### src/rtl/uart_pkg.sv
// uart_pkg: shared UART receive types and constants
package uart_pkg;
  localparam int UART_DATA_W = 8;
  localparam int UART_DEF_CLKS_PER_BIT = 434;
  typedef enum logic [2:0] {IDLE, START, DATA, STOP, WAIT_HIGH} rx_state_t;
endpackage

### src/rtl/rx_sync.sv
// rx_sync: two-flop synchronizer for an asynchronous input with a parameterised reset value
module rx_sync #(
  parameter logic RST_VAL = 1'b1
) (
  input  logic Clk,
  input  logic Rst,
  input  logic d,
  output logic q
);
  logic [1:0] sync_q;
  // shift the async input through two flops
  always_ff @(posedge Clk)
    if (Rst) sync_q <= {2{RST_VAL}};
    else sync_q <= {sync_q[0], d};
  assign q = sync_q[1];
endmodule

### src/rtl/uart_rx.sv
// uart_rx: 8N1 UART receiver with valid strobe, activity toggle and framing-error pulse
module uart_rx
  import uart_pkg::*;
#(
  parameter int CLKS_PER_BIT = UART_DEF_CLKS_PER_BIT
) (
  input  logic                   Clk,
  input  logic                   Rst,
  input  logic                   rx,
  output logic [UART_DATA_W-1:0] data_out,
  output logic                   data_valid,
  output logic                   det_toggle,
  output logic                   frame_err,
  output logic                   busy
);
  localparam int CW = $clog2(CLKS_PER_BIT);
  localparam logic [CW-1:0] HALF = CW'(CLKS_PER_BIT / 2 - 1);
  localparam logic [CW-1:0] FULL = CW'(CLKS_PER_BIT - 1);
  logic rx_s;
  rx_state_t state_q, state_d;
  logic [CW-1:0] cnt_q, cnt_d;
  logic [2:0] bit_q, bit_d;
  logic [UART_DATA_W-1:0] sh_q, sh_d, data_q, data_d;
  logic dv_q, dv_d, fe_q, fe_d, tog_q, tog_d, busy_q, busy_d;
  rx_sync #(.RST_VAL(1'b1)) u_sync (.Clk(Clk), .Rst(Rst), .d(rx), .q(rx_s));
  // next-state: the baud counter restarts at each sample point so samples stay mid-bit
  always_comb begin
    state_d = state_q;
    cnt_d = cnt_q + 1'b1;
    bit_d = bit_q;
    sh_d = sh_q;
    data_d = data_q;
    dv_d = 1'b0;
    fe_d = 1'b0;
    tog_d = tog_q;
    case (state_q)
      IDLE: begin
        cnt_d = '0;
        bit_d = '0;
        state_d = rx_s ? IDLE : START;
      end
      START:
        if (cnt_q == HALF) begin
          cnt_d = '0;
          state_d = rx_s ? IDLE : DATA;
        end
      DATA:
        if (cnt_q == FULL) begin
          cnt_d = '0;
          sh_d = {rx_s, sh_q[UART_DATA_W-1:1]};
          bit_d = bit_q + 3'd1;
          state_d = (bit_q == 3'd7) ? STOP : DATA;
        end
      STOP:
        if (cnt_q == FULL) begin
          state_d = rx_s ? IDLE : WAIT_HIGH;
          dv_d = rx_s;
          fe_d = !rx_s;
          data_d = rx_s ? sh_q : data_q;
          tog_d = tog_q ^ rx_s;
        end
      WAIT_HIGH: state_d = rx_s ? IDLE : WAIT_HIGH;
      default: state_d = IDLE;
    endcase
    busy_d = (state_d != IDLE);
  end
  // register state, counters and all outputs
  always_ff @(posedge Clk)
    if (Rst) begin
      state_q <= IDLE;
      cnt_q <= '0;
      bit_q <= '0;
      sh_q <= '0;
      data_q <= '0;
      dv_q <= 1'b0;
      fe_q <= 1'b0;
      tog_q <= 1'b0;
      busy_q <= 1'b0;
    end else begin
      state_q <= state_d;
      cnt_q <= cnt_d;
      bit_q <= bit_d;
      sh_q <= sh_d;
      data_q <= data_d;
      dv_q <= dv_d;
      fe_q <= fe_d;
      tog_q <= tog_d;
      busy_q <= busy_d;
    end
  assign data_out = data_q;
  assign data_valid = dv_q;
  assign frame_err = fe_q;
  assign det_toggle = tog_q;
  assign busy = busy_q;
endmodule

### config.mk
export PLATFORM = ihp-sg13g2
export DESIGN_NAME = uart_rx
export DESIGN_NICKNAME = d
export VERILOG_FILES = /design/src/rtl/uart_pkg.sv /design/src/rtl/rx_sync.sv /design/src/rtl/uart_rx.sv
export SDC_FILE = /design/constraint.sdc
export NUM_CORES = 1
export LEC_CHECK = 0
export BUFFER_PORTS_ARGS = -buffer_cell sg13g2_buf_4
export CORE_MARGIN = 20
export CORE_UTILIZATION = 35
export CTS_BUF_LIST = sg13g2_buf_2 sg13g2_buf_4 sg13g2_buf_8
export DETAILED_ROUTE_END_ITERATION = 10
export RECOVER_POWER = 25
export SETUP_SLACK_MARGIN = 0.5
export SLEW_MARGIN = 10
export SYNTH_ARGS = -nofsm -noshare
export SYNTH_HDL_FRONTEND = slang
export SYNTH_SLANG_ARGS = --single-unit
### constraint.sdc
create_clock -name Clk -period 1.6 [get_ports Clk]
set_input_delay 0.48 -clock Clk [delete_from_list [all_inputs] [get_ports Clk]]
set_output_delay 0.48 -clock Clk [all_outputs]
set_load 0.01 [all_outputs]
==> results of run 1 <==
==> cell type report <==
| class | instances | area, sq um | area share [%] |
|---|---|---|---|
| inverter | 4 | 21.8 | 0.531 |
| sequential | 37 | 1830 | 44.6 |
| clock inverter | 3 | 16.3 | 0.398 |
| multi-input combinational | 128 | 1370 | 33.5 |
| timing repair buffer | 43 | 435 | 10.6 |
| tie | 37 | 269 | 6.55 |
| clock buffer | 12 | 158 | 3.85 |
==> cells by family after synthesis <==
kind of cell           Yosys count  share of synthesized area, %
flip-flops                      37                          57.8
XOR/XNOR                         8                          3.70
AO/OA/AOI/OAI                   30                          9.08
other                            1                         0.231
multiplexers                     2                          1.22
AND/OR/NAND/NOR                 88                          24.8
buffers and inverters           12                          3.18
==> final timing paths <==
check,from,end,cells past startpoint
setup / recovery,cnt_q[2],busy,6
hold / removal,u_sync.sync_q[0],u_sync.sync_q[1],1
setup reg to reg,cnt_q[2],busy,6
hold reg to reg,u_sync.sync_q[0],u_sync.sync_q[1],1
==> repair_timing <==
item	4_1_cts	5_1_grt
hold buffers	0	0
setup endpoints to repair	25	30
pin swaps	13	22
cloned	0	0
gates resized for setup	16	30
setup buffers	9	10
==> cells in the final DEF (no fill, tap or decap), types with 2 or more instances in the layout <==
master          n
nand4_1         3
nand2_1        19
xnor2_1         6
dfrbpq_1       29
nand3_1         5
or4_1           2
and4_1          2
a221oi_1        2
nor3_1          8
nand2_2        19
xor2_1          2
nor2_1          7
buf_2           9
buf_4          14
dlygate4sd2_1   6
nor4_1          3
or2_1           4
tiehi          37
o21ai_1         3
a21oi_2        13
inv_1           7
dfrbpq_2        8
and3_2          2
buf_1          24
and2_1          5
a21oi_1        11
buf_8           2
==> metal layers <==
| layer | vias up | GRT usage, % | wire length [um] |
|---|---|---|---|
| Metal1 | 770 | - | - |
| Metal2 | 636 | 10.4 | 3000 |
| Metal5 | - | 0 | 0 |
| Metal3 | 12 | 6.45 | 2200 |
| Metal4 | 0 | 0 | 41 |
==> worst max-delay path, stage by stage (launching register included) <==
cell	delay, ps
dfrbpq_2	200
or2_2	150
nor4_2	190
buf_2	160
mux2_2	190
a22oi_1	100
a21oi_1	80
==> flip-flops by register name, summed over array words and instances (netlist names) <==
register,count
bit_q,3
data_out,8
frame_err,1
u_sync.sync_q,2
cnt_q,9
sh_q,8
det_toggle,1
data_valid,1
busy,1
state_q,3
==> where the power goes <==
| part | switching, mW | internal (mW) | total (mW) |
|---|---|---|---|
| registers | 0.00365 | 1.25 | 1.25 |
| logic | 0.0288 | 0.0108 | 0.0396 |
| clock network | 0.222 | 0.247 | 0.470 |
| total | 0.255 | 1.51 | 1.76 |
==> reports/summary.txt, run 1 <==
die area = 0.0181 sq mm
distinct cell type count after synthesis = 31
DRT iter0 DRCs = 68
Final Util = 48.0%
Final Power = 1.76 mW
chip height = 135 um
design area = 0.00410 sq mm
DR vias = 1,418
Tap Cells = 0
final worst path period need = 1180 ps
aggregate global-route resource usage = 4.09%
# rows = 24
Data required, critical path = 1700 ps
final number of hold-violating endpoints = 0
area fraction of the dominant cell type after synthesis = 57.8%
GRT overflow = 0
Top FF cell, synth = dfrbpq_1
Worst-Skew Late Latency = 220 ps
average vias per placed instance = 5.37
Final Max Tran Viols = 0
nets = 263
Max Cap Viol = 0
Final Non-Filler Cells = 264
status = completed
Peak VDD IR = 3.20 mV
CP Capture Type = flip-flop
Setup crit start kind = flip-flop
total iterations of the first detailed-routing run = 6
H-Tree Depth = 3
final antenna diode count = 0
post-synth top area cell = dfrbpq_1
crit path DAT = 1280 ps
PnR worst setup slack = 419 ps
DP Cell Count = 230
clock root buffer = buf_4
Pwr Density = 430 mW/mm^2
count of yosys warnings during synthesis = 1
final wirelength = 5250 um
share of cells above drive strength 1 = 28.4%
vias in the first global route = 1,446
top post-synthesis cells by count = 37 x dfrbpq_1, 37 x nand2_1, 24 x a21oi_1, 9 x nor3_1, 8 x nor2_1
Syn Inst Count = 178
largest net degree at the start of global routing = 9
port bufs = 14
clk slew on worst S/H paths = 40 ps
Initial Util = 36.7%
crit path kind = reg2reg
Filler Cells Inserted = 505
Clock Path Buffers = 2
Static Leak = 296 nW
total CTS buffers = 9
sequential share of the synthesized area = 57.8%
WL/cell = 19.9 um
Cell Area, Placed = 0.00363 sq mm
setup_tns = 0 ps
Area contributors post-synth = dfrbpq_1 58%, nand2_1 8.6%, a21oi_1 6.9%
Tightest Pin Transition = 290 ps
Final Cycle Share = 73.8%
GPL Wtd Cong = 0.466
worst hold path type = reg2reg
Num Clock Sinks = 37
Fmax = 847 MHz
DRC violations left = 0
Slew headroom = 88.4%
initial antenna violation count = 0
Synth Register Bits = 37
Core Area = 0.00853 sq mm
Place WS = 293 ps
first-pass GRT wire length = 8240 um
Reg2Reg Setup Slack = 420 ps
Antenna Nets Post-Route = 0
RSZ-0062 raised after global routing = yes
final setup vio count = 0
top fanout value on the critical path = 6
clock skew = 7.10 ps
area delta synth->final = 30.8%
hold slack = 283 ps
Detail Placement HPWL = 3580 um
Synth Cell Area = 0.00314 sq mm
CTS tree = done
Synth Area per Inst = 17.6 sq um
max-fanout violation count = 0
Die Span X = 135 um
num ports = 15
No activity file was read; power rests on OpenSTA's default activity.
==> inputs of run 2 (changes only) <==
==> constraint.sdc (replaced) <==
create_clock -name Clk -period 1 [get_ports Clk]
set_input_delay 0.3 -clock Clk [delete_from_list [all_inputs] [get_ports Clk]]
set_output_delay 0.3 -clock Clk [all_outputs]
set_load 0.01 [all_outputs]
==> run 2 against run 1 <==
Compared with the run above:
- the run now ends with setup timing unresolved
- via count grew 5.3%
- routed wire length grew 2.7%
- count of clock-buffer cells in the layout grew 1
- sequential share of layout area shrank 4.6 points
- flip-flop and latch count did not move
- fmax grew 3.4%
- hold slack worse by 85 ps
- clock power is 67% higher
- critical endpoint is now cnt_q[0]
==> reports/summary.txt, run 2 (synthesis results as in run 1) <==
DRT iter0 DRCs = 74
crit path DAT = 1250 ps
Pwr Density = 623 mW/mm^2
Num Clock Sinks = 37
nets = 296
clock skew = 9.38 ps
Top reg by flops = cnt_q
Antenna Nets Post-Route = 0
top fanout value on the critical path = 5
Static Leak = 275 nW
final wirelength = 5390 um
Worst-Skew Late Latency = 230 ps
final antenna diode count = 0
Core Area = 0.00853 sq mm
final number of hold-violating endpoints = 0
max reg flops = 9
total CTS buffers = 9
Cell Chain, Critical Path = buf_2 > nand4_1 > buf_1 > or4_1 > a21oi_2 > buf_2 > nor3_2
Metal4 WL = 103 um
Final Cycle Share = 114%
DR vias = 1,493
crit path buf inv count = 3
GRT overflow = 0
Detail Placement HPWL = 3860 um
area delta synth->final = 46.9%
CP Capture Type = flip-flop
CTS tree = done
most common cell after layout, fill and taps aside = buf_1
Slew headroom = 93.2%
crit path kind = reg2reg
chip height = 135 um
Tightest Pin Transition = 171 ps
Setup crit start kind = flip-flop
Die Span X = 135 um
largest net degree at the start of global routing = 9
average vias per placed instance = 5.01
GPL Wtd Cong = 0.453
final worst path period need = 1140 ps
PnR worst setup slack = -143 ps
hold slack = 197 ps
violated checks = setup timing
H-Tree Depth = 3
num ports = 15
final setup vio count = 33
# rows = 24
WL/cell = 18.1 um
port bufs = 14
first-pass GRT wire length = 8780 um
Slowest-stage cell, CP = dfrbpq_2
Clock Path Buffers = 2
Data required, critical path = 1110 ps
clock root buffer = buf_4
Metal2 wire length = 3040 um
share of cells above drive strength 1 = 34.2%
total iterations of the first detailed-routing run = 4
Fmax = 875 MHz
DRC violations left = 0
Critical Path Max Stage Delay = 190 ps
clk slew on worst S/H paths = 50 ps
DP Cell Count = 256
aggregate global-route resource usage = 4.37%
status = finished with violations
CP most frequent cell = buf_2
Final Max Tran Viols = 0
Initial Util = 36.7%
Final Non-Filler Cells = 298
Max Cap Viol = 0
most frequent cells in the layout = 41 x buf_1, 37 x tiehi, 21 x dfrbpq_1
Peak VDD IR = 5.23 mV
initial antenna violation count = 0
die area = 0.0181 sq mm
worst hold path type = in2reg
vias in the first global route = 1,529
Metal3 WL post-DR = 2240 um
RSZ-0062 raised after global routing = yes
max-fanout violation count = 0
Tap Cells = 0
cell family with most CP delay = simple AND/OR/NAND/NOR gates
-- run 2: per-layer routing --
metal | part of all wire (%) | track usage (%)
Metal2 | 56 | 11.3
Metal5 | 0 | 0
Metal3 | 42 | 6.74
Metal4 | 1.9 | 0
-- run 2: path summary, 6_finish.rpt --
path / from / to / slack, ps / cells after the start
max: cnt_q[3] / cnt_q[0] / -140 / 7
min reg2reg: sh_q[0] / data_out[0] / 300 / 2
max reg2reg: cnt_q[3] / cnt_q[0] / -140 / 7
min: Rst / busy / 200 / 2
-- run 2: final cells by class --
cell class / count / area, sq um
Fill cell: 475 / 3930
Clock buffer: 13 / 167
Tie cell: 37 / 269
Clock inverter: 3 / 16.3
Sequential cell: 37 / 1840
Timing Repair Buffer: 76 / 916
Multi-Input combinational cell: 128 / 1370
Inverter: 4 / 23.6
-- run 2: timing repair --
item | 4_1_cts | 5_1_grt
hold buffers | 0 | 0
pin swaps | 13 | 15
gates resized for setup | 50 | 12
setup endpoints to repair | 49 | 48
setup buffers | 15 | 11
-- run 2: through the flow --
stage	TNS [ps]	util [%]	instance area (sq um)	power, mW	setup WS [ps]
floorplan	-2830	-	3540	2.08	-165
global placement	-1120	46.1	3930	2.10	-88.0
detailed placement	-1990	46.1	3930	2.10	-120
finish	-3350	54.0	4610	2.87	-143
global route	-5920	54.0	4610	2.96	-208
CTS	-2340	53.3	4550	2.90	-122
-- run 2: report_power, final --
group | internal, mW | total (mW) | switching [mW]
combinational | 0.0299 | 0.0793 | 0.0494
clock | 0.415 | 0.783 | 0.368
sequential | 2.00 | 2.01 | 0.00677
==> inputs of run 3 (changes only) <==
--- a/config.mk
+++ b/config.mk
@@ -10,6 +10,7 @@
 export CORE_UTILIZATION = 35
 export CTS_BUF_LIST = sg13g2_buf_2 sg13g2_buf_4 sg13g2_buf_8
 export DETAILED_ROUTE_END_ITERATION = 10
+export GPL_TIMING_DRIVEN = 0
 export RECOVER_POWER = 25
 export SETUP_SLACK_MARGIN = 0.5
 export SLEW_MARGIN = 10
==> run 3 against run 2 <==
Compared with the run above:
- global-route usage increased by 0.28 points
- non-clock buffer count shrank 8
- register-to-register slack got worse by 80 ps
- cell count decreased by 2.7%
- largest cell class unchanged
- hold slack improved by 57 ps
- the run still ends with setup timing unresolved
==> reports/summary.txt, run 3 (synthesis results as in run 1) <==
crit path DAT = 1320 ps
max reg flops = 9
max-fanout violation count = 0
R2R Path End = data_out[3]
most common cell after layout, fill and taps aside = tiehi
Final Cycle Share = 123%
final setup vio count = 33
Logic pwr share = 2.7%
worst hold path type = in2reg
Slew headroom = 89.9%
clk slew on worst S/H paths = 40 ps
most frequent cells in the layout = 37 x tiehi, 36 x buf_1, 21 x nand2_1
WHS Path Cells = 2
Final Max Tran Viols = 0
GRT overflow = 0
clock skew = 4.75 ps
share of cells above drive strength 1 = 34.8%
# rows = 24
chip height = 135 um
Static Leak = 280 nW
violated checks = setup timing
Seq pwr share = 70.1%
Max Cap Viol = 0
hold endpoint = u_sync.sync_q[0]
setup_tns = -5050 ps
Worst-Skew Late Latency = 230 ps
Metal2 wire length = 3300 um
Metal4 WL = 187 um
Detail Placement HPWL = 3720 um
Peak VDD IR = 5.00 mV
Internal = 2.44 mW
R2R depth = 8
num ports = 15
CTS tree = done
DRC violations left = 0
Pwr Density = 625 mW/mm^2
Fmax = 815 MHz
final worst path period need = 1230 ps
crit path buf inv count = 3
Clock Path Buffers = 2
HP Start = rx
clock share of power = 27.2%
Critical Path Max Stage Delay = 190 ps
final number of hold-violating endpoints = 0
Cell Chain, Critical Path = or2_2 > nor4_2 > buf_2 > and3_1 > buf_8 > buf_16 > nand2_2 > a21oi_1
DP Cell Count = 235
total iterations of the first detailed-routing run = 4
H-Tree Depth = 3
Switching Share = 14.7%
Final Non-Filler Cells = 290
Slowest-stage cell, CP = dfrbpq_2
largest net degree at the start of global routing = 9
Tap Cells = 0
average vias per placed instance = 5.26
initial antenna violation count = 0
first-pass GRT wire length = 9160 um
crit path kind = reg2reg
Setup crit start kind = flip-flop
Antenna Nets Post-Route = 0
Worst R2R Start = cnt_q[2]
Initial Util = 36.7%
cts hold-fix bufs = 0
GPL Wtd Cong = 0.453
die area = 0.0181 sq mm
design area = 0.00459 sq mm
clock root buffer = buf_4
RSZ-0062 raised after global routing = yes
final antenna diode count = 0
final wirelength = 5850 um
Core Area = 0.00853 sq mm
status = finished with violations
vias in the first global route = 1,533
Reg2Reg Setup Slack = -230 ps
CP Capture Type = flip-flop
WL/cell = 20.2 um
Num Clock Sinks = 37
DRT iter0 DRCs = 89
area delta synth->final = 46.4%
cell family with most CP delay = simple AND/OR/NAND/NOR gates
Filler Cells Inserted = 458
aggregate global-route resource usage = 4.66%
DR vias = 1,524
Top reg by flops = cnt_q
top fanout value on the critical path = 8
total CTS buffers = 9
Cell Area, Placed = 0.00379 sq mm
nets = 288
Final Util = 53.8%
Die Span X = 135 um
Metal3 WL post-DR = 2360 um
PnR worst setup slack = -227 ps
Tightest Pin Transition = 254 ps
Sw Pwr = 423 uW
port bufs = 13
Data required, critical path = 1090 ps
## run 3: changes by cell type in the layout (fill, tap and decap cells not counted), sizes merged
cell  previous run  this run
buf             89        81
## run 3: cell type report
cell class	count	area, sq um	share of cell area (%)
Buffer	8	109	2.37
Clock buffer	13	167	3.64
Clock inverter	3	16.3	0.356
Inverter	4	23.6	0.514
Multi-Input combinational cell	128	1380	30.2
Sequential cell	37	1850	40.2
Tie cell	37	269	5.85
Timing Repair Buffer	60	775	16.9
## run 3: worst reg2reg max path, delay by kind of cell (launching register included)
family	cells	stage delay, ps
AOI/OAI and AO/OA	1	90
buffers and inverters	3	290
and+or+nand+nor	4	520
DFF	1	190
## run 3: how the worst max path moves through the flow
stage | start | end | slack [ps] | depth (start not counted)
global route | cnt_q[2] | busy | -280 | 7
floorplan | cnt_q[3] | busy | -170 | 5
detailed placement | cnt_q[7] | data_out[2] | -510 | 8
finish | cnt_q[2] | data_out[3] | -230 | 8
CTS | cnt_q[1] | busy | -180 | 7
global placement | cnt_q[7] | bit_q[0] | -340 | 5
## run 3: repair_timing
action | in CTS | in global routing
gates resized for setup | 57 | 9
setup endpoints to repair | 49 | 47
pin swaps | 15 | 11
setup buffers | 32 | 7
## run 3: power groups by stage
stage	clock network, mW	registers (mW)	logic, mW
3_3_place_gp	0	2.03	0.0680
5_1_grt	0.869	2.01	0.0857
3_5_place_dp	0	2.03	0.0726
6_report	0.779	2.01	0.0765
2_1_floorplan	0	2.03	0.0517
4_1_cts	0.803	2.01	0.0806
## run 3: layer usage
metal	track usage, %	share of wire (%)	vias up
Metal1	-	-	822
Metal2	12.2	56	665
Metal3	7.06	40	37
Metal4	0	3.2	0
Metal5	0	0	-
## run 3: per-stage QoR
step	hold slack, ps	worst slack (ps)	power [mW]
2_1_floorplan	269	-165	2.08
6_report	255	-227	2.87
4_1_cts	246	-181	2.89
5_1_grt	230	-276	2.96
3_3_place_gp	273	-337	2.10
3_5_place_dp	279	-507	2.11
